[config.mk]
export PLATFORM = ihp-sg13g2
export DESIGN_NAME = cdc_fifo_write_arbiter_flat
export DESIGN_NICKNAME = d
export VERILOG_FILES = /design/src/rtl/cdc_fifo_pkg.sv /design/src/rtl/cdc_fifo_write_arbiter_if.sv /design/src/rtl/rr_priority_select.sv /design/src/rtl/cdc_fifo_write_arbiter.sv /design/src/flat_wrapper.sv
export SDC_FILE = /design/constraint.sdc
export NUM_CORES = 1
export LEC_CHECK = 0
export CORE_MARGIN = 30
export CORE_UTILIZATION = 35
export DETAILED_ROUTE_END_ITERATION = 8
export DONT_BUFFER_PORTS = 1
export GPL_TIMING_DRIVEN = 0
export PLACE_DENSITY = 0.57
export SLEW_MARGIN = 15
export SYNTH_ARGS = -nofsm -noshare
export SYNTH_HDL_FRONTEND = slang
export SYNTH_SLANG_ARGS = --single-unit
[constraint.sdc]
create_clock -name clock -period 1.7 [get_ports clock]
set_input_delay 0.255 -clock clock [delete_from_list [all_inputs] [get_ports clock]]
set_output_delay 0.255 -clock clock [all_outputs]
set_load 0.02 [all_outputs]
[src/rtl/cdc_fifo_pkg.sv]
// Shared types and helpers for the CDC FIFO write-side arbiter.
package cdc_fifo_pkg;

  typedef enum logic [0:0] {
    ARB_IDLE  = 1'b0,
    ARB_BURST = 1'b1
  } arb_state_e;

  // Grant index width; keeps one bit even for a degenerate single requester.
  function automatic int unsigned grant_id_width(input int unsigned n);
    return (n > 1) ? $clog2(n) : 1;
  endfunction

endpackage

[src/rtl/cdc_fifo_write_arbiter_if.sv]
// Requester and FIFO write-side bundle for the write arbiter.
interface cdc_fifo_write_arbiter_if #(
  parameter int unsigned NUM_REQ    = 4,
  parameter int unsigned DATA_WIDTH = 8
);
  import cdc_fifo_pkg::*;

  localparam int unsigned GW = grant_id_width(NUM_REQ);

  logic [NUM_REQ-1:0]            req_valid;
  logic [NUM_REQ-1:0]            req_last;
  logic [NUM_REQ*DATA_WIDTH-1:0] req_data;
  logic [NUM_REQ-1:0]            req_ready;
  logic                          fifo_full;
  logic [DATA_WIDTH-1:0]         fifo_write_data;
  logic                          fifo_increment;
  logic                          grant_valid;
  logic [GW-1:0]                 grant_id;

  modport master (
    input  req_valid, req_last, req_data, fifo_full,
    output req_ready, fifo_write_data, fifo_increment, grant_valid, grant_id
  );

  modport slave (
    output req_valid, req_last, req_data, fifo_full,
    input  req_ready, fifo_write_data, fifo_increment, grant_valid, grant_id
  );

endinterface

[src/rtl/rr_priority_select.sv]
// Picks the first set request at or above ptr_i, wrapping modulo N.
module rr_priority_select #(
  parameter int unsigned N  = 4,
  parameter int unsigned PW = 2
) (
  input  logic [N-1:0]  req_i,
  input  logic [PW-1:0] ptr_i,
  output logic          found_o,
  output logic [PW-1:0] idx_o
);

  always_comb begin
    found_o = 1'b0;
    idx_o   = ptr_i;
    for (int unsigned i = 0; i < N; i++) begin
      int unsigned cand;
      cand = 32'(ptr_i) + i;
      if (cand >= N) cand = cand - N;
      if (!found_o && req_i[PW'(cand)]) begin
        found_o = 1'b1;
        idx_o   = PW'(cand);
      end
    end
  end

endmodule

[src/rtl/cdc_fifo_write_arbiter.sv]
// Round-robin, burst-locking arbiter sharing the CDC FIFO write port.
module cdc_fifo_write_arbiter
  import cdc_fifo_pkg::*;
#(
  parameter int unsigned NUM_REQ    = 4,
  parameter int unsigned DATA_WIDTH = 8,
  parameter int unsigned MAX_BURST  = 4
) (
  input logic                     clock,
  input logic                     reset,
  cdc_fifo_write_arbiter_if.master bus
);

  localparam int unsigned GW = grant_id_width(NUM_REQ);
  localparam int unsigned BW = $clog2(MAX_BURST + 1);

  localparam logic [0:0] S_IDLE  = ARB_IDLE;
  localparam logic [0:0] S_BURST = ARB_BURST;

  logic [0:0]    state_q, state_d;
  logic [GW-1:0] rr_ptr_q, rr_ptr_d;
  logic [BW-1:0] beat_cnt_q, beat_cnt_d;
  logic [GW-1:0] grant_id_q, grant_id_d;
  logic          grant_valid_q, grant_valid_d;

  logic                  sel_found;
  logic [GW-1:0]         sel_idx;
  logic                  beat;
  logic [NUM_REQ-1:0]    ready_c;
  logic                  inc_c;
  logic [DATA_WIDTH-1:0] wdata_c;

  rr_priority_select #(
    .N  (NUM_REQ),
    .PW (GW)
  ) u_sel (
    .req_i   (bus.req_valid),
    .ptr_i   (rr_ptr_q),
    .found_o (sel_found),
    .idx_o   (sel_idx)
  );

  always_ff @(posedge clock or posedge reset) begin
    if (reset) begin
      state_q       <= S_IDLE;
      rr_ptr_q      <= '0;
      beat_cnt_q    <= '0;
      grant_id_q    <= '0;
      grant_valid_q <= 1'b0;
    end else begin
      state_q       <= state_d;
      rr_ptr_q      <= rr_ptr_d;
      beat_cnt_q    <= beat_cnt_d;
      grant_id_q    <= grant_id_d;
      grant_valid_q <= grant_valid_d;
    end
  end

  // Sequencing plus the write-side strobes, which must follow fifo_full in the same cycle.
  always_comb begin
    state_d       = state_q;
    rr_ptr_d      = rr_ptr_q;
    beat_cnt_d    = beat_cnt_q;
    grant_id_d    = grant_id_q;
    grant_valid_d = grant_valid_q;
    ready_c       = '0;
    inc_c         = 1'b0;
    wdata_c       = '0;
    beat          = 1'b0;

    case (state_q)
      S_IDLE: begin
        if (sel_found) begin
          grant_id_d    = sel_idx;
          grant_valid_d = 1'b1;
          state_d       = S_BURST;
        end
      end
      S_BURST: begin
        ready_c[grant_id_q] = !bus.fifo_full;
        wdata_c = bus.req_data[grant_id_q*DATA_WIDTH +: DATA_WIDTH];
        beat    = bus.req_valid[grant_id_q] & !bus.fifo_full;
        inc_c   = beat;
        if (beat) begin
          if (bus.req_last[grant_id_q] || (32'(beat_cnt_q) + 1 == MAX_BURST)) begin
            state_d       = S_IDLE;
            beat_cnt_d    = '0;
            grant_valid_d = 1'b0;
            if (32'(grant_id_q) == NUM_REQ - 1) rr_ptr_d = '0;
            else rr_ptr_d = grant_id_q + GW'(1);
          end else begin
            beat_cnt_d = beat_cnt_q + BW'(1);
          end
        end
      end
      default: state_d = S_IDLE;
    endcase
  end

  assign bus.req_ready       = ready_c;
  assign bus.fifo_increment  = inc_c;
  assign bus.fifo_write_data = wdata_c;
  assign bus.grant_valid     = grant_valid_q;
  assign bus.grant_id        = grant_id_q;

endmodule

[src/flat_wrapper.sv]
// flat-port wrapper written by rule: the top's interface ports become plain ports
module cdc_fifo_write_arbiter_flat import cdc_fifo_pkg::*;
#(
  parameter int unsigned NUM_REQ    = 4,
  parameter int unsigned DATA_WIDTH = 8,
  parameter int unsigned MAX_BURST  = 4
)
  (clock, reset, bus_req_valid, bus_req_last, bus_req_data, bus_fifo_full, bus_req_ready, bus_fifo_write_data, bus_fifo_increment, bus_grant_valid, bus_grant_id);
  cdc_fifo_write_arbiter_if #(.NUM_REQ(NUM_REQ), .DATA_WIDTH(DATA_WIDTH)) bus_i ();
  input logic clock;
  input logic reset;
  input wire logic [$bits(bus_i.req_valid)-1:0] bus_req_valid;
  input wire logic [$bits(bus_i.req_last)-1:0] bus_req_last;
  input wire logic [$bits(bus_i.req_data)-1:0] bus_req_data;
  input wire logic [$bits(bus_i.fifo_full)-1:0] bus_fifo_full;
  output wire logic [$bits(bus_i.req_ready)-1:0] bus_req_ready;
  output wire logic [$bits(bus_i.fifo_write_data)-1:0] bus_fifo_write_data;
  output wire logic [$bits(bus_i.fifo_increment)-1:0] bus_fifo_increment;
  output wire logic [$bits(bus_i.grant_valid)-1:0] bus_grant_valid;
  output wire logic [$bits(bus_i.grant_id)-1:0] bus_grant_id;
  assign bus_i.req_valid = bus_req_valid;
  assign bus_i.req_last = bus_req_last;
  assign bus_i.req_data = bus_req_data;
  assign bus_i.fifo_full = bus_fifo_full;
  assign bus_req_ready = bus_i.req_ready;
  assign bus_fifo_write_data = bus_i.fifo_write_data;
  assign bus_fifo_increment = bus_i.fifo_increment;
  assign bus_grant_valid = bus_i.grant_valid;
  assign bus_grant_id = bus_i.grant_id;
  cdc_fifo_write_arbiter #(.NUM_REQ(NUM_REQ), .DATA_WIDTH(DATA_WIDTH), .MAX_BURST(MAX_BURST)) u_core (.clock(clock), .reset(reset), .bus(bus_i));
endmodule
[ihp-sg13g2_excerpts/config.mk]
# Some lines of ihp-sg13g2/config.mk
# The design's config.mk overrides what is set with ?=.
export DONT_USE_CELLS += \
sg13g2_lgcp_1 \
sg13g2_sighold \
sg13g2_slgcp_1 \
sg13g2_dfrbp_2
export IO_PLACER_V ?= Metal2
export IO_PLACER_H ?= Metal3
export CORE_MARGIN ?= 17.5
export PLACE_DENSITY ?= 0.65
export MIN_ROUTING_LAYER    ?= Metal2
export MAX_ROUTING_LAYER    ?= Metal5
[ihp-sg13g2_excerpts/tech.lef]
# Some lines of ihp-sg13g2/lef/sg13g2_tech.lef
LAYER Metal2
  TYPE ROUTING ;
  DIRECTION VERTICAL ;
  PITCH 0.48 ;
  WIDTH 0.20 ;
END Metal2
LAYER Metal3
  TYPE ROUTING ;
  DIRECTION HORIZONTAL ;
  PITCH 0.42 ;
  WIDTH 0.20 ;
END Metal3
LAYER Metal4
  TYPE ROUTING ;
  DIRECTION VERTICAL ;
  PITCH 0.48 ;
  WIDTH 0.20 ;
END Metal4
LAYER Metal5
  TYPE ROUTING ;
  DIRECTION HORIZONTAL ;
  PITCH 0.42 ;
  WIDTH 0.20 ;
END Metal5
# Some lines of ihp-sg13g2/lef/sg13g2_stdcell.lef
SITE CoreSite
  CLASS CORE ;
  SIZE 0.48 BY 3.78 ;
END CoreSite
[ihp-sg13g2_excerpts/setRC.tcl]
# Some lines of ihp-sg13g2/setRC.tcl
# Resistance in kohm and capacitance in pF, per um of wire. Final timing uses extracted values instead.
set_layer_rc -layer Metal2 -resistance 2.53519E-03 -capacitance 1.69121E-04
set_layer_rc -layer Metal3 -resistance 1.54329E-03 -capacitance 1.82832E-04
set_layer_rc -layer Metal4 -resistance 6.31424E-04 -capacitance 1.66454E-04
set_layer_rc -layer Metal5 -resistance 6.84051E-04 -capacitance 8.57431E-05
set_wire_rc -signal -resistance 2.07259E-03 -capacitance 1.73072E-04
set_wire_rc -clock -resistance 2.48603E-03 -capacitance 1.44812E-04
[ihp-sg13g2_excerpts/cells.lib]
/* Excerpt of the cell library that the flow read, with its values unchanged. It holds, for a
   selection of cell families, the type with the most instances after synthesis (run 1). Some cells
   of the worst setup path after layout (run 1) are included. Some of that path's arcs have their
   delay table, with only the index points near the path's slews and loads. Where several tables fit
   an arc's edges, the slowest sets its delay; tables that set no delay on this path are left out.
   Other cells, attributes and tables are omitted. */
/* ihp-sg13g2/lib/sg13g2_stdcell_typ_1p20V_25C.lib */
library (sg13g2_stdcell_typ_1p20V_25C) {
  delay_model : table_lookup;
  capacitive_load_unit (1,pf);
  leakage_power_unit : "1pW";
  time_unit : "1ns";
  voltage_unit : "1V";
  nom_temperature : 25;
  nom_voltage : 1.2;
  operating_conditions (sg13g2_stdcell_typ_1p20V_25C) {
    process : 1;
    temperature : 25;
    voltage : 1.2;
  }
  lu_table_template (TIMING_DELAY_7x7ds1) {
    variable_1 : input_net_transition;
    variable_2 : total_output_net_capacitance;
  }
  cell (sg13g2_and2_1) {
    area : 9.072;
    cell_leakage_power : 137.61;
    pin (X) {
      direction : "output";
      function : "(A*B)";
      timing () {
        related_pin : "B";
        timing_sense : positive_unate;
        timing_type : combinational;
        cell_fall (TIMING_DELAY_7x7ds1) {
          index_1 ("0.0186, 0.0966, 0.174");
          index_2 ("0.0234, 0.039, 0.0648");
          values ( \
            "0.117965, 0.153018, 0.210706", \
            "0.155017, 0.190214, 0.247848", \
            "0.179861, 0.215178, 0.272913" \
          );
        }
      }
    }
    pin (A) {
      direction : "input";
      capacitance : 0.00254256;
    }
    pin (B) {
      direction : "input";
      capacitance : 0.00253612;
    }
  }
  cell (sg13g2_buf_1) {
    area : 7.2576;
    pin (X) {
      direction : "output";
      function : "A";
      timing () {
        related_pin : "A";
        timing_sense : positive_unate;
        timing_type : combinational;
        cell_rise (TIMING_DELAY_7x7ds1) {
          index_1 ("0.0186, 0.0966");
          index_2 ("0.0648, 0.108");
          values ( \
            "0.230819, 0.350969", \
            "0.26469, 0.385024" \
          );
        }
      }
    }
    pin (A) {
      direction : "input";
      capacitance : 0.00226339;
    }
  }
  cell (sg13g2_buf_2) {
    area : 9.072;
    pin (X) {
      direction : "output";
      function : "A";
      timing () {
        related_pin : "A";
        timing_sense : positive_unate;
        timing_type : combinational;
        cell_rise (TIMING_DELAY_7x7ds1) {
          index_1 ("0.0186, 0.0966");
          index_2 ("0.001, 0.0468");
          values ( \
            "0.0560683, 0.126202", \
            "0.0935084, 0.164723" \
          );
        }
      }
    }
    pin (A) {
      direction : "input";
      capacitance : 0.00261926;
    }
  }
  cell (sg13g2_buf_8) {
    area : 23.5872;
    pin (X) {
      direction : "output";
      function : "A";
      timing () {
        related_pin : "A";
        timing_sense : positive_unate;
        timing_type : combinational;
        cell_rise (TIMING_DELAY_7x7ds1) {
          index_1 ("0.0186, 0.0966, 0.174, 0.3294");
          index_2 ("0.001, 0.1872");
          values ( \
            "0.0558704, 0.128711", \
            "0.0936785, 0.167695", \
            "0.118276, 0.194256", \
            "0.153844, 0.234287" \
          );
        }
      }
    }
    pin (A) {
      direction : "input";
      capacitance : 0.00856578;
    }
  }
  cell (sg13g2_dfrbpq_1) {
    area : 48.9888;
    cell_leakage_power : 510.516;
    pin (Q) {
      direction : "output";
      function : "IQ";
      timing () {
        related_pin : "CLK";
        timing_sense : non_unate;
        timing_type : rising_edge;
        cell_rise (TIMING_DELAY_7x7ds1) {
          index_1 ("0.0186, 0.0966");
          index_2 ("0.0234, 0.039, 0.0648");
          values ( \
            "0.221556, 0.264872, 0.336742", \
            "0.259702, 0.303134, 0.374646" \
          );
        }
      }
    }
    pin (CLK) {
      direction : "input";
      capacitance : 0.00276968;
    }
    pin (D) {
      direction : "input";
      capacitance : 0.00141962;
    }
    pin (RESET_B) {
      direction : "input";
      capacitance : 0.00508666;
    }
    ff (IQ,IQN) {
      clear : "RESET_B'";
      clocked_on : "CLK";
      next_state : "D";
    }
  }
  cell (sg13g2_mux4_1) {
    area : 38.1024;
    cell_leakage_power : 464.975;
    pin (X) {
      direction : "output";
      function : "(A0*(!S0*!S1))+(A1*(S0*!S1))+(A2*(!S0*S1))+(A3*(S0*S1))";
      timing () {
        related_pin : "S0";
        timing_sense : negative_unate;
        timing_type : combinational;
        when : "(A2 * !A3 * S1)";
        cell_fall (TIMING_DELAY_7x7ds1) {
          index_1 ("0.174, 0.3294");
          index_2 ("0.001, 0.0234");
          values ( \
            "0.259685, 0.3404", \
            "0.296848, 0.377372" \
          );
        }
      }
    }
    pin (A0) {
      direction : "input";
      capacitance : 0.0027824;
    }
    pin (A1) {
      direction : "input";
      capacitance : 0.00275974;
    }
    pin (A2) {
      direction : "input";
      capacitance : 0.00278105;
    }
    pin (A3) {
      direction : "input";
      capacitance : 0.00284281;
    }
    pin (S0) {
      direction : "input";
      capacitance : 0.00824878;
    }
    pin (S1) {
      direction : "input";
      capacitance : 0.00501805;
    }
  }
  cell (sg13g2_o21ai_1) {
    area : 9.072;
    cell_leakage_power : 126.64;
    pin (Y) {
      direction : "output";
      function : "!((A1+A2)*B1)";
    }
    pin (A1) {
      direction : "input";
      capacitance : 0.00337155;
    }
    pin (A2) {
      direction : "input";
      capacitance : 0.0033406;
    }
    pin (B1) {
      direction : "input";
      capacitance : 0.00320963;
    }
  }
}
After elaboration in Yosys (flattened, before gate mapping)
Cells that the tools add are included.

operators by class
  add/subtract/negate cells = 10
  magnitude comparators = 10
  equal/unequal tests = 5
  shifts and indexed selects = 1
  multiplexer cells = 39
  bitwise operators = 3
  reduce and logical (&&, ||, !) cells = 13

operators with widths
  cell                 count
  $eq 32x3->1 const B  1
  $shiftx 32x6->8      1
  $mux 1               18
  $mux 2               9
  $lt 2x3->1 const B   5
  $bmux 1 s2           6
  $ge 3x3->1 const B   3
  $mux 8               1
  $sub 2x1->2 const B  4
  $add 2x2->3 const B  2
  $reduce_and 3->1     2
  $add 3x1->4 const B  1
  $and 4x4->4          1
  $logic_and 1x1->1    4
  $logic_not 1->1      4
  $mux 4               1
  $ne 2x2->1 const B   2
  $pmux 1 s2           2
  $reduce_and 2->1     2
  $add 2x1->3 const B  1
  $add 3x1->3 const B  1
  $ge 2x3->1 const B   1
  $mux 3               1
  $add 2x1->2 const B  1
  other kinds (7)      7

word-level totals
  register bits after elaboration = 9
  input bits = 43
  logic and storage cells = 86

Depth between registers and ports, before layout
Gate-level depths: netlist (run 1).

  depth in word-level cells = 16
  gate-level depth with buffers = 5
  mapped depth without buffers = 4

By module
A second synthesis (run 1) with hierarchy kept.

unflattened totals
  cell total of the unflattened synthesis = 97
  area total of the unflattened synthesis = 1587.5 um^2

by module, submodules not included
  module                  instances  cells each  area an instance (um^2)
  cdc_fifo_write_arbiter  1          78          1411.6
  rr_priority_select      1          19          175.9

Worst setup path before layout (run 1)
No wires, ideal clock.

  path kind = reg2out
  start = register u_core.grant_id_q[0], in the netlist u_core.bus.grant_id[0]
  end = output bus_fifo_write_data[2]
  arrival time = 0.891 ns
  required time = 1.445 ns
  slack = 0.554 ns
  cell stages (with the launch flop) = 5
  buffers on the path = 2
  cells stage by stage = dfrbpq_1 > buf_8 > buf_2 > mux4_1 > and2_1

on the way
  longest elaborated chain between the ends = 2

RTL lines
  item                    RTL line                      text
  from (decl)             cdc_fifo_write_arbiter.sv:23  logic [GW-1:0] grant_id_q, grant_id_d;
  from (signal assigned)  cdc_fifo_write_arbiter.sv:54  grant_id_q <= grant_id_d;
  $shiftx 32x6->8         cdc_fifo_write_arbiter.sv:81  wdata_c = bus.req_data[grant_id_q*DATA_WIDTH +: DATA_WIDTH];
  $mux 8                  cdc_fifo_write_arbiter.sv:71  case (state_q)
  to (decl)               flat_wrapper.sv:17            output wire logic [$bits(bus_i.fifo_write_data)-1:0] bus_fifo_write_data;

Every way passes these cells.

Final worst setup path (run 1)
  start = register u_core.grant_id_q[0], in the netlist u_core.bus.grant_id[0]
  end = output bus_fifo_write_data[5]

The elaborated chain is that of the path after synthesis.

The excerpt's cells in the synthesized netlist (run 1)
cells by type
  cell type         count  total area (um^2)
  dfrbpq_1          9      440.9
  mux4_1            9      342.9
  o21ai_1           9      81.6
  and2_1            8      72.6
  buf_2             2      18.1
  buf_1             2      14.5
  buf_8             1      23.6
  other types (18)  52     518.9
  total             92     1513.2

Cell delays on the worst setup path of the routed design (run 1)
With extracted wires. A load is pins plus wire; the timer also models wire resistance, so a delay can differ from the table's value at that load.

start of the path
  path kind = reg2out
  launch clock arrival = 0.1515 ns

arc by arc
  cell type  timing arc  transitions   wire delay to the input (ns)  input transition (ns)  fanout  load capacitance (pF)  arc delay (ns)  output arrival (ns)
  dfrbpq_1   CLK to Q    rise to rise  0.0000                        0.0522                 2       0.0384                 0.2792          0.4308
  buf_8      A to X      rise to rise  0.0003                        0.1608                 8       0.0596                 0.1376          0.5686
  buf_2      A to X      rise to rise  0.0006                        0.0465                 3       0.0143                 0.0899          0.6592
  buf_1      A to X      rise to rise  0.0001                        0.0403                 8       0.0734                 0.2634          0.9226
  mux4_1     S0 to X     rise to fall  0.0010                        0.3022                 1       0.0045                 0.3029          1.2266
  and2_1     B to X      fall to fall  0.0000                        0.0472                 1       0.0261                 0.1374          1.3640

end of the path
  arrival time = 1.3644 ns
  required time = 1.4450 ns
  slack = 0.0806 ns

==> impl_metrics.json, run 1 <==
{
  "grt_pass1_vias": 752,
  "syn_area_sq_um": 1510,
  "hold_viol": 0,
  "drc": 0,
  "cts.sinks": 9,
  "taps": 0,
  "fmax_ghz": 0.618,
  "synth_ff_type": "dfrbpq_1",
  "crit_required_ps": 1440,
  "gp_congestion": 0.506,
  "seq_area_sq_um": 443,
  "fin_tns_setup_ps": 0,
  "initial_core_util_pct": 36.1,
  "overflow": 0,
  "top_layer_used": "Metal4",
  "cts_max_path_buffers": 2,
  "cts_root_buf": "buf_2",
  "route.layer.metal2.wl_microns": 3030,
  "wl_metal3_microns": 1480,
  "diodes": 0,
  "final_antenna_net_count": 0,
  "avgSynthCellArea_sq_um": 16.4,
  "outcome": "finished clean",
  "critical_path_class": "reg -> out",
  "layout-drive-gt1-share_pct": 10.9,
  "cts_tree": "done",
  "final_cell_mix": "mux4_1, o21ai_1, and2_1, dfrbpq_1",
  "synthCells": 92,
  "clk_latency_ps": 150,
  "num-nets-final": 145,
  "die_height_microns": 126,
  "dr.pass1.iters": 4,
  "cts_buffers": 3,
  "maxSlewViolCount": 0,
  "ys_seq_area_share_pct": 29.1,
  "endpoint_kind": "output port",
  "wl_per_cell_microns": 45.1,
  "cp_slowest_cell": "mux4_1",
  "antenna_found_initial": 0,
  "synth_nets": 135,
  "grt_first_pass_wirelength_microns": 6320,
  "vdd_ir_drop_max_uv": 4540,
  "power_density_nw_per_um2": 775,
  "grt_start_max_net_pins": 9,
  "seq_power_share_pct": 38.4,
  "drt_iter0_markers": 31,
  "comb_power_share_pct": 55.2,
  "critPathLaunchType": "flip-flop",
  "p_total_mw": 1.24,
  "hold_class": "in -> async",
  "die_w_microns": 126,
  "post-place-cells": 97,
  "relSlewSlack_pct": 80.2,
  "nFillCells": 288,
  "ys_ff_latch": 9,
  "p_switching_mw": 0.455,
  "finalNonFillerCells": 101,
  "p_int_mw": 0.783,
  "yosysWarnings": 1,
  "clkPwrFrac_pct": 6.4,
  "cts.clk_slew.worst_paths_ps": 50,
  "crit_buf_inv": 3,
  "portBuffers": 0,
  "synth_cell_types": 25,
  "fin_skew_ps": 1.49,
  "vias": 720,
  "io_pins": 59,
  "cp_max_fo": 8,
  "hpwl_microns": 4020,
  "tightest_slew_ps": 497,
  "dieArea_sq_um": 15800,
  "crit_family": "buffers and inverters",
  "multi_input_area_sq_um": 992,
  "rsz0062_at_grt": "false",
  "period_share_pct": 95.3,
  "route.metal4.wl_microns": 39,
  "p_sw_share_pct": 36.8,
  "htreeDepth": 1,
  "p_leak_nw": 166,
  "cts_setup_buffers": 0,
  "drv_fanout": 0,
  "finalCriticalPeriod_ps": 1620,
  "drv_cap": 0,
  "grt.total_usage_pct": 3.89,
  "path_cells": "buf_8 -> buf_2 -> buf_1 -> mux4_1 -> and2_1",
  "cts_hold_buffers": 0,
  "cp.arrival_ps": 1360,
  "wirelength_microns": 4550,
  "core_sq_um": 4190,
  "vias_per_cell": 7.13,
  "crit_path_max_incr_delay_ps": 300,
  "setup_viol": 0,
  "syn_to_final_growth_pct": 5.52,
  "rows": 17
}
[path summary, 6_finish.rpt]
path                                               end  cells after the start                    from  slack [ps]
worst min register to register    u_core.beat_cnt_q[2]                      2    u_core.beat_cnt_q[2]         290
worst max register to register      u_core.rr_ptr_q[1]                      6  u_core.bus.grant_id[1]         400
worst min-delay path              u_core.beat_cnt_q[2]                      1                   reset         250
min in group clock              u_core.bus.grant_id[1]                      2        bus_req_valid[3]         270
worst max-delay path            bus_fifo_write_data[5]                      5  u_core.bus.grant_id[0]          80
max in group asynchronous           u_core.rr_ptr_q[0]                      2                   reset        1180
[repair_timing]
item	4_1_cts	5_1_grt
hold endpoints to repair	0	0
endpoints found under the setup margin	6	2
cloned	0	0
gates resized for setup	1	2
[cells in the mapped netlist, drive strengths merged (2+ instances only)]
cell type	number	area share, %
nand2	3	1.4
nor4	3	2.2
buf	5	3.7
inv	6	2.3
mux2	4	4.8
nor3	2	1.2
and3	4	3.4
nand3	6	3.6
a21oi	5	3.0
nor2b	4	2.6
a21o	2	1.7
mux4	9	23
nor2	4	1.9
o21ai	9	5.4
dfrbpq	9	29
nand2b	5	3.0
and2	8	4.8
[power by group through the flow]
stage | combinational, mW | clock [mW] | sequential (mW)
2_1_floorplan | 0.572 | 0 | 0.456
3_3_place_gp | 0.653 | 0 | 0.480
3_5_place_dp | 0.685 | 0 | 0.481
4_1_cts | 0.685 | 0.0814 | 0.481
5_1_grt | 0.739 | 0.0879 | 0.489
6_report | 0.683 | 0.0791 | 0.475
[metal layers]
metal / track usage (%) / vias to the layer above
Metal4: 0 / 0
Metal3: 4.93 / 2
Metal5: 0 / -
Metal1: - / 373
Metal2: 11.4 / 345
[state kept, by name, summed over array words and instances (netlist names)]
name	cells
u_core.rr_ptr_q	2
u_core.bus.grant_valid	1
u_core.beat_cnt_q	3
u_core.bus.grant_id	2
u_core.state_q	1
[cell families after synthesis]
logic type / Yosys count / synth area share [%]
AND/OR/NAND/NOR: 40 / 24.7
AO/OA/AOI/OAI: 18 / 11.7
multiplexers: 13 / 27.5
buffers and inverters: 11 / 6.00
flip-flops: 9 / 29.1
XOR/XNOR: 1 / 0.959
[per-stage QoR]
stage / hold slack [ps] / setup WS, ps / util [%] / cell area, sq um
2_1_floorplan: 249 / 554 / - / 1510
3_3_place_gp: 265 / 380 / 36.1 / 1510
3_5_place_dp: 268 / 173 / 36.9 / 1550
4_1_cts: 241 / 50.9 / 37.8 / 1580
5_1_grt: 237 / 9.63 / 38.1 / 1600
6_report: 245 / 80.6 / 38.1 / 1600
[layout make-up]
class                   instances  area share, %
repair buffers                  5           2.39
inverters                       6           2.16
flip-flops and latches          9           27.7
multi-input cells              72           62.2
clock inverters                 1          0.341
clock buffers                   3           1.70
plain buffers                   5           3.52
Note: power is estimated with default switching activity, not from simulation.
==> inputs of run 2 (changes only) <==
Settings changed: SYNTH_HIERARCHICAL set to 1.
==> run 2 against run 1 <==
  * Combinational power is 26% higher
  * First-iteration DRC count is 45% lower
  * Sequential power is 4% higher
  * Via count is 3.1% lower
  * Maximum frequency is 2.0% higher
  * Sequential cell count is the same
  * Hold slack worse by 6.0 ps
  * Routed wire length decreased by 4.3%
  * Critical path depth rose by 1
  * Global-route usage down 0.21 points
==> impl_metrics.json, run 2 <==
{
  "outcome": "finished clean",
  "grt_start_max_net_pins": 9,
  "antenna_found_initial": 0,
  "grt_pass1_vias": 756,
  "drt_iter0_markers": 17,
  "htreeDepth": 1,
  "drv_fanout": 0,
  "r2r_start": "u_core/bus.grant_id[0]",
  "cts_setup_buffers": 0,
  "clkPwrFrac_pct": 5.7,
  "hold_viol": 0,
  "die_w_microns": 127,
  "taps": 0,
  "top_register": "u_core/beat_cnt_q",
  "grt_use_metal2_pct": 7.10,
  "wl_per_cell_microns": 41.1,
  "io_pins": 59,
  "endpoint_kind": "output port",
  "synth_cell_types": 25,
  "yosysWarnings": 5,
  "synth_top_area_cell": "dfrbpq_1",
  "hpwl_microns": 3870,
  "fin_skew_ps": 2.39,
  "place_area_sq_um": 1620,
  "num-nets-final": 150,
  "drc": 0,
  "fmax_ghz": 0.630,
  "synth_top_area_share_pct": 27.8,
  "final_antenna_net_count": 0,
  "synth_common_cells": "and2_1, dfrbpq_1, inv_1, mux4_1",
  "clk_latency_ps": 160,
  "hold_class": "in -> async",
  "synthCells": 97,
  "rows": 17,
  "layout_commonest_cell": "and2_1",
  "yosysMostFrequentCell": "and2_1",
  "dr.pass1.iters": 4,
  "drv_cap": 0,
  "vdd_ir_drop_max_uv": 6860,
  "largest_reg_flops": 3,
  "p_sw_share_pct": 36.4,
  "cts.sinks": 9,
  "cts_buffers": 3,
  "critPathLaunchType": "flip-flop",
  "core_sq_um": 4290,
  "diodes": 0,
  "initial_core_util_pct": 37.0,
  "grt_first_pass_wirelength_microns": 6060,
  "cts.clk_slew.worst_paths_ps": 50,
  "power_density_nw_per_um2": 864,
  "cp.arrival_ps": 1330,
  "top_usage_layer": "Metal3",
  "tightest_slew_ps": 242,
  "finalNonFillerCells": 106,
  "seq_power_share_pct": 34.4,
  "relSlewSlack_pct": 90.4,
  "cts_root_buf": "buf_2",
  "critPathLaunch": "u_core/bus.grant_id[0]",
  "syn_to_final_growth_pct": 4.69,
  "cp_max_fo": 8,
  "gp_congestion": 0.636,
  "dieArea_sq_um": 16200,
  "p_switching_mw": 0.523,
  "post-place-cells": 102,
  "critical_path_class": "reg -> out",
  "final_cell_mix": "and2_1, inv_1, mux4_1",
  "comb_power_share_pct": 59.9,
  "setup_viol": 0,
  "vias_per_cell": 6.58,
  "overflow": 0,
  "reg2reg_depth": 6,
  "synth_ff_type": "dfrbpq_1",
  "syn_area_sq_um": 1590,
  "wirelength_microns": 4350,
  "portBuffers": 0,
  "crit_required_ps": 1440,
  "avgSynthCellArea_sq_um": 16.4,
  "p_total_mw": 1.44,
  "grt_util_metal4_pct": 0,
  "layout-drive-gt1-share_pct": 12.3,
  "ys_ff_latch": 9,
  "p_int_mw": 0.913,
  "grt_use_metal3_pct": 7.51,
  "finalCriticalPeriod_ps": 1590,
  "vias": 698,
  "cts_max_path_buffers": 2,
  "nFillCells": 284,
  "p_leak_nw": 170,
  "finalInstanceArea_sq_um": 1660,
  "rsz0062_at_grt": "false",
  "synth_area_leaders": "dfrbpq_1, mux4_1, and2_1",
  "cts_tree": "done",
  "ys_seq_area_share_pct": 27.8,
  "grt.total_usage_pct": 3.68,
  "die_height_microns": 127,
  "maxSlewViolCount": 0,
  "period_share_pct": 93.4,
  "synth_nets": 140
}
[run 2: logic make-up (layout without fill, tap and decap cells)]
group                  count (synthesis)  count (layout)  share of synthesized area [%]
AND/OR/NAND/NOR                       42              42                           24.1
AO/OA/AOI/OAI                         16              16                           10.6
multiplexers                          15              15                           28.6
buffers and inverters                 14              23                           8.00
flip-flops                             9               9                           27.8
XOR/XNOR                               1               1                          0.914
[run 2: worst paths after layout]
kind                       slack, ps                      to
min in group clock               280    u_core/beat_cnt_q[2]
hold reg to reg                  280    u_core/beat_cnt_q[2]
hold / removal                   240    u_core/beat_cnt_q[2]
setup / recovery                 110  bus_fifo_write_data[1]
max in group asynchronous       1170      u_core/rr_ptr_q[1]
setup reg to reg                 310      u_core/rr_ptr_q[1]
[run 2: area by class of cell]
class | count | area (sq um) | share of cell area (%)
Inverter | 9 | 49.0 | 2.95
Sequential cell | 9 | 443 | 26.6
Timing Repair Buffer | 5 | 39.9 | 2.40
Buffer | 5 | 78.0 | 4.69
Clock buffer | 3 | 27.2 | 1.64
Multi-Input combinational cell | 74 | 1020 | 61.4
Clock inverter | 1 | 5.44 | 0.328
[run 2: routing by layer]
layer	wire length (microns)	vias to the layer above
Metal4	7	0
Metal1	-	378
Metal3	2590	4
Metal5	0	-
Metal2	1760	316
[run 2: power by group through the flow]
| stage | combinational, mW | clock [mW] | sequential, mW |
|---|---|---|---|
| 4_1_cts | 0.871 | 0.0846 | 0.500 |
| 2_1_floorplan | 0.736 | 0 | 0.473 |
| 5_1_grt | 0.924 | 0.0920 | 0.509 |
| 3_5_place_dp | 0.865 | 0 | 0.501 |
| 6_report | 0.860 | 0.0816 | 0.494 |
| 3_3_place_gp | 0.835 | 0 | 0.498 |
[run 2: repair_timing]
action / in CTS / in global routing
resized for setup: 3 / 0
hold buffers: 0 / 0
setup endpoints to repair: 8 / 0
[run 2: metrics by stage]
stage / hold slack (ps) / util (%) / TNS [ps] / setup WS, ps
floorplan: 249 / - / 0 / 514
CTS: 237 / 38.8 / 0 / 80.0
finish: 239 / 38.8 / 0 / 113
detailed placement: 263 / 37.9 / -102 / -25.0
global placement: 261 / 37.0 / 0 / 377
global route: 231 / 38.8 / 0 / 30.3
[run 2: critical path, cell delays in order, from the launching register on]
cell      delay [ps]
dfrbpq_2         260
buf_16           100
buf_2            140
buf_2            120
buf_2            160
mux4_1           260
and2_1           130
==> inputs of run 3 (changes only) <==
Settings changed: ABC_CLOCK_PERIOD_IN_PS set to 1700, CELL_PAD_IN_SITES_DETAIL_PLACEMENT set to 0, CELL_PAD_IN_SITES_GLOBAL_PLACEMENT set to 1, PLACE_DENSITY 0.57 to 0.71.
==> run 3 against run 2 <==
  * Sequential power about the same
  * Die area unchanged
  * Power increased by 1.1%
  * Combinational power increased by 1%
  * Largest cell class unchanged
  * Routed wire length increased by 8.0%
  * Critical path type unchanged
  * Sequential cell count unchanged
  * Highest routed layer unchanged
  * Via count increased by 10%
  * Worst setup slack got worse by 1.4 ps
  * Critical endpoint is now bus_fifo_write_data[3]
  * Critical path depth unchanged
  * Hold slack got worse by 1.6 ps
==> impl_metrics.json, run 3 (synthesis gave the netlist of run 2 again) <==
{
  "outcome": "finished clean",
  "fmax_ghz": 0.630,
  "crit_required_ps": 1440,
  "hold_ws_ps": 238,
  "vdd_ir_drop_max_uv": 5430,
  "cts_tree": "done",
  "overflow": 0,
  "dr.pass1.iters": 4,
  "tightest_slew_ps": 251,
  "core_sq_um": 4290,
  "post-route-util_pct": 38.9,
  "clk_latency_ps": 160,
  "die_w_microns": 127,
  "finalInstanceArea_sq_um": 1670,
  "dieArea_sq_um": 16200,
  "vias_per_cell": 7.27,
  "io_pins": 59,
  "antenna_found_initial": 0,
  "relSlewSlack_pct": 90.0,
  "diodes": 0,
  "top_register": "u_core/beat_cnt_q",
  "multi_input_area_sq_um": 1020,
  "drv_fanout": 0,
  "seq_area_sq_um": 443,
  "die_height_microns": 127,
  "nFillCells": 283,
  "grt_first_pass_wirelength_microns": 6460,
  "hold_class": "in -> async",
  "place_area_sq_um": 1620,
  "maxSlewViolCount": 0,
  "htreeDepth": 1,
  "grt.total_usage_pct": 3.88,
  "num-nets-final": 150,
  "comb_power_share_pct": 60.1,
  "power_density_nw_per_um2": 870,
  "cts_max_path_buffers": 2,
  "period_share_pct": 93.4,
  "rsz0062_at_grt": "false",
  "finalCriticalPeriod_ps": 1590,
  "cts.clk_slew.worst_paths_ps": 50,
  "critPathLaunchType": "flip-flop",
  "cts_hold_buffers": 0,
  "p_switching_mw": 0.533,
  "cts.sinks": 9,
  "p_int_mw": 0.918,
  "rows": 17,
  "cp_max_fo": 8,
  "grt_pass1_vias": 755,
  "reg2reg_depth": 6,
  "vias": 771,
  "drv_cap": 0,
  "hold_viol": 0,
  "final_cell_mix": "and2_1, inv_1, mux4_1",
  "fin_skew_ps": 0.816,
  "p_leak_nw": 170,
  "cts_root_buf": "buf_2",
  "wl_per_cell_microns": 44.4,
  "layout_commonest_cell": "and2_1",
  "clkPwrFrac_pct": 5.8,
  "initial_core_util_pct": 37.0,
  "drt_iter0_markers": 59,
  "largest_reg_flops": 3,
  "layout-drive-gt1-share_pct": 12.3,
  "seq_power_share_pct": 34.1,
  "cts_buffers": 3,
  "endpoint_kind": "output port",
  "final_antenna_net_count": 0,
  "drc": 0,
  "wirelength_microns": 4700,
  "gp_congestion": 0.498,
  "grt_start_max_net_pins": 9,
  "p_sw_share_pct": 36.7,
  "setup_viol": 0,
  "taps": 0,
  "hpwl_microns": 4180,
  "portBuffers": 0,
  "syn_to_final_growth_pct": 5.03,
  "critical_path_class": "reg -> out",
  "cp.arrival_ps": 1330,
  "fin_tns_setup_ps": 0
}
## run 3: worst max-delay path, stage by stage, from the launching register on
cell,delay [ps]
dfrbpq_2,260
buf_16,100
buf_2,150
buf_2,130
buf_4,140
mux4_1,250
and2_1,140
## run 3: power groups by stage
stage                     Sequential (mW)  Combinational, mW  Clock (mW)
after floorplan                     0.473              0.736           0
after global placement              0.495              0.836           0
after detailed placement            0.498              0.875           0
after CTS                           0.498              0.879      0.0856
after global routing                0.504              0.931      0.0926
final                               0.494              0.872      0.0845
## run 3: worst paths after layout
check | endpoint | start | slack (ps)
max in group asynchronous | u_core/bus.grant_id[1] | reset | 1180
worst max register to register | u_core/rr_ptr_q[1] | u_core/bus.grant_id[0] | 260
worst max-delay path | bus_fifo_write_data[3] | u_core/bus.grant_id[0] | 110
worst min-delay path | u_core/beat_cnt_q[2] | reset | 240
min in group clock | u_core/beat_cnt_q[2] | u_core/beat_cnt_q[2] | 280
worst min register to register | u_core/beat_cnt_q[2] | u_core/beat_cnt_q[2] | 280
## run 3: layout make-up
class                      count  area share, %
inverter                       9           2.94
timing repair buffer           5           2.72
clock inverter                 1          0.326
clock buffer                   3           1.63
buffer                         5           4.68
sequential                     9           26.6
multi-input combinational     74           61.2
## run 3: routing by layer
metal,part of all wire [%],GRT usage (%),routed length [microns],vias to the layer above
Metal4,5.5,0,257,0
Metal1,-,-,-,378
Metal5,0,0,0,-
Metal3,35,4.99,1660,27
Metal2,59,11.3,2790,366
## run 3: through the flow
step           worst slack (ps)  power, mW  cells
2_1_floorplan               514       1.21     97
3_3_place_gp                389       1.33     97
3_5_place_dp              -89.8       1.37    102
4_1_cts                    45.4       1.46    106
5_1_grt                    35.2       1.53    106
6_report                    111       1.45    106
## run 3: timing repair
| action | 4_1_cts | 5_1_grt |
|---|---|---|
| gates resized for setup | 3 | 1 |
| setup buffers | 0 | 0 |
| setup endpoints to repair | 8 | 2 |
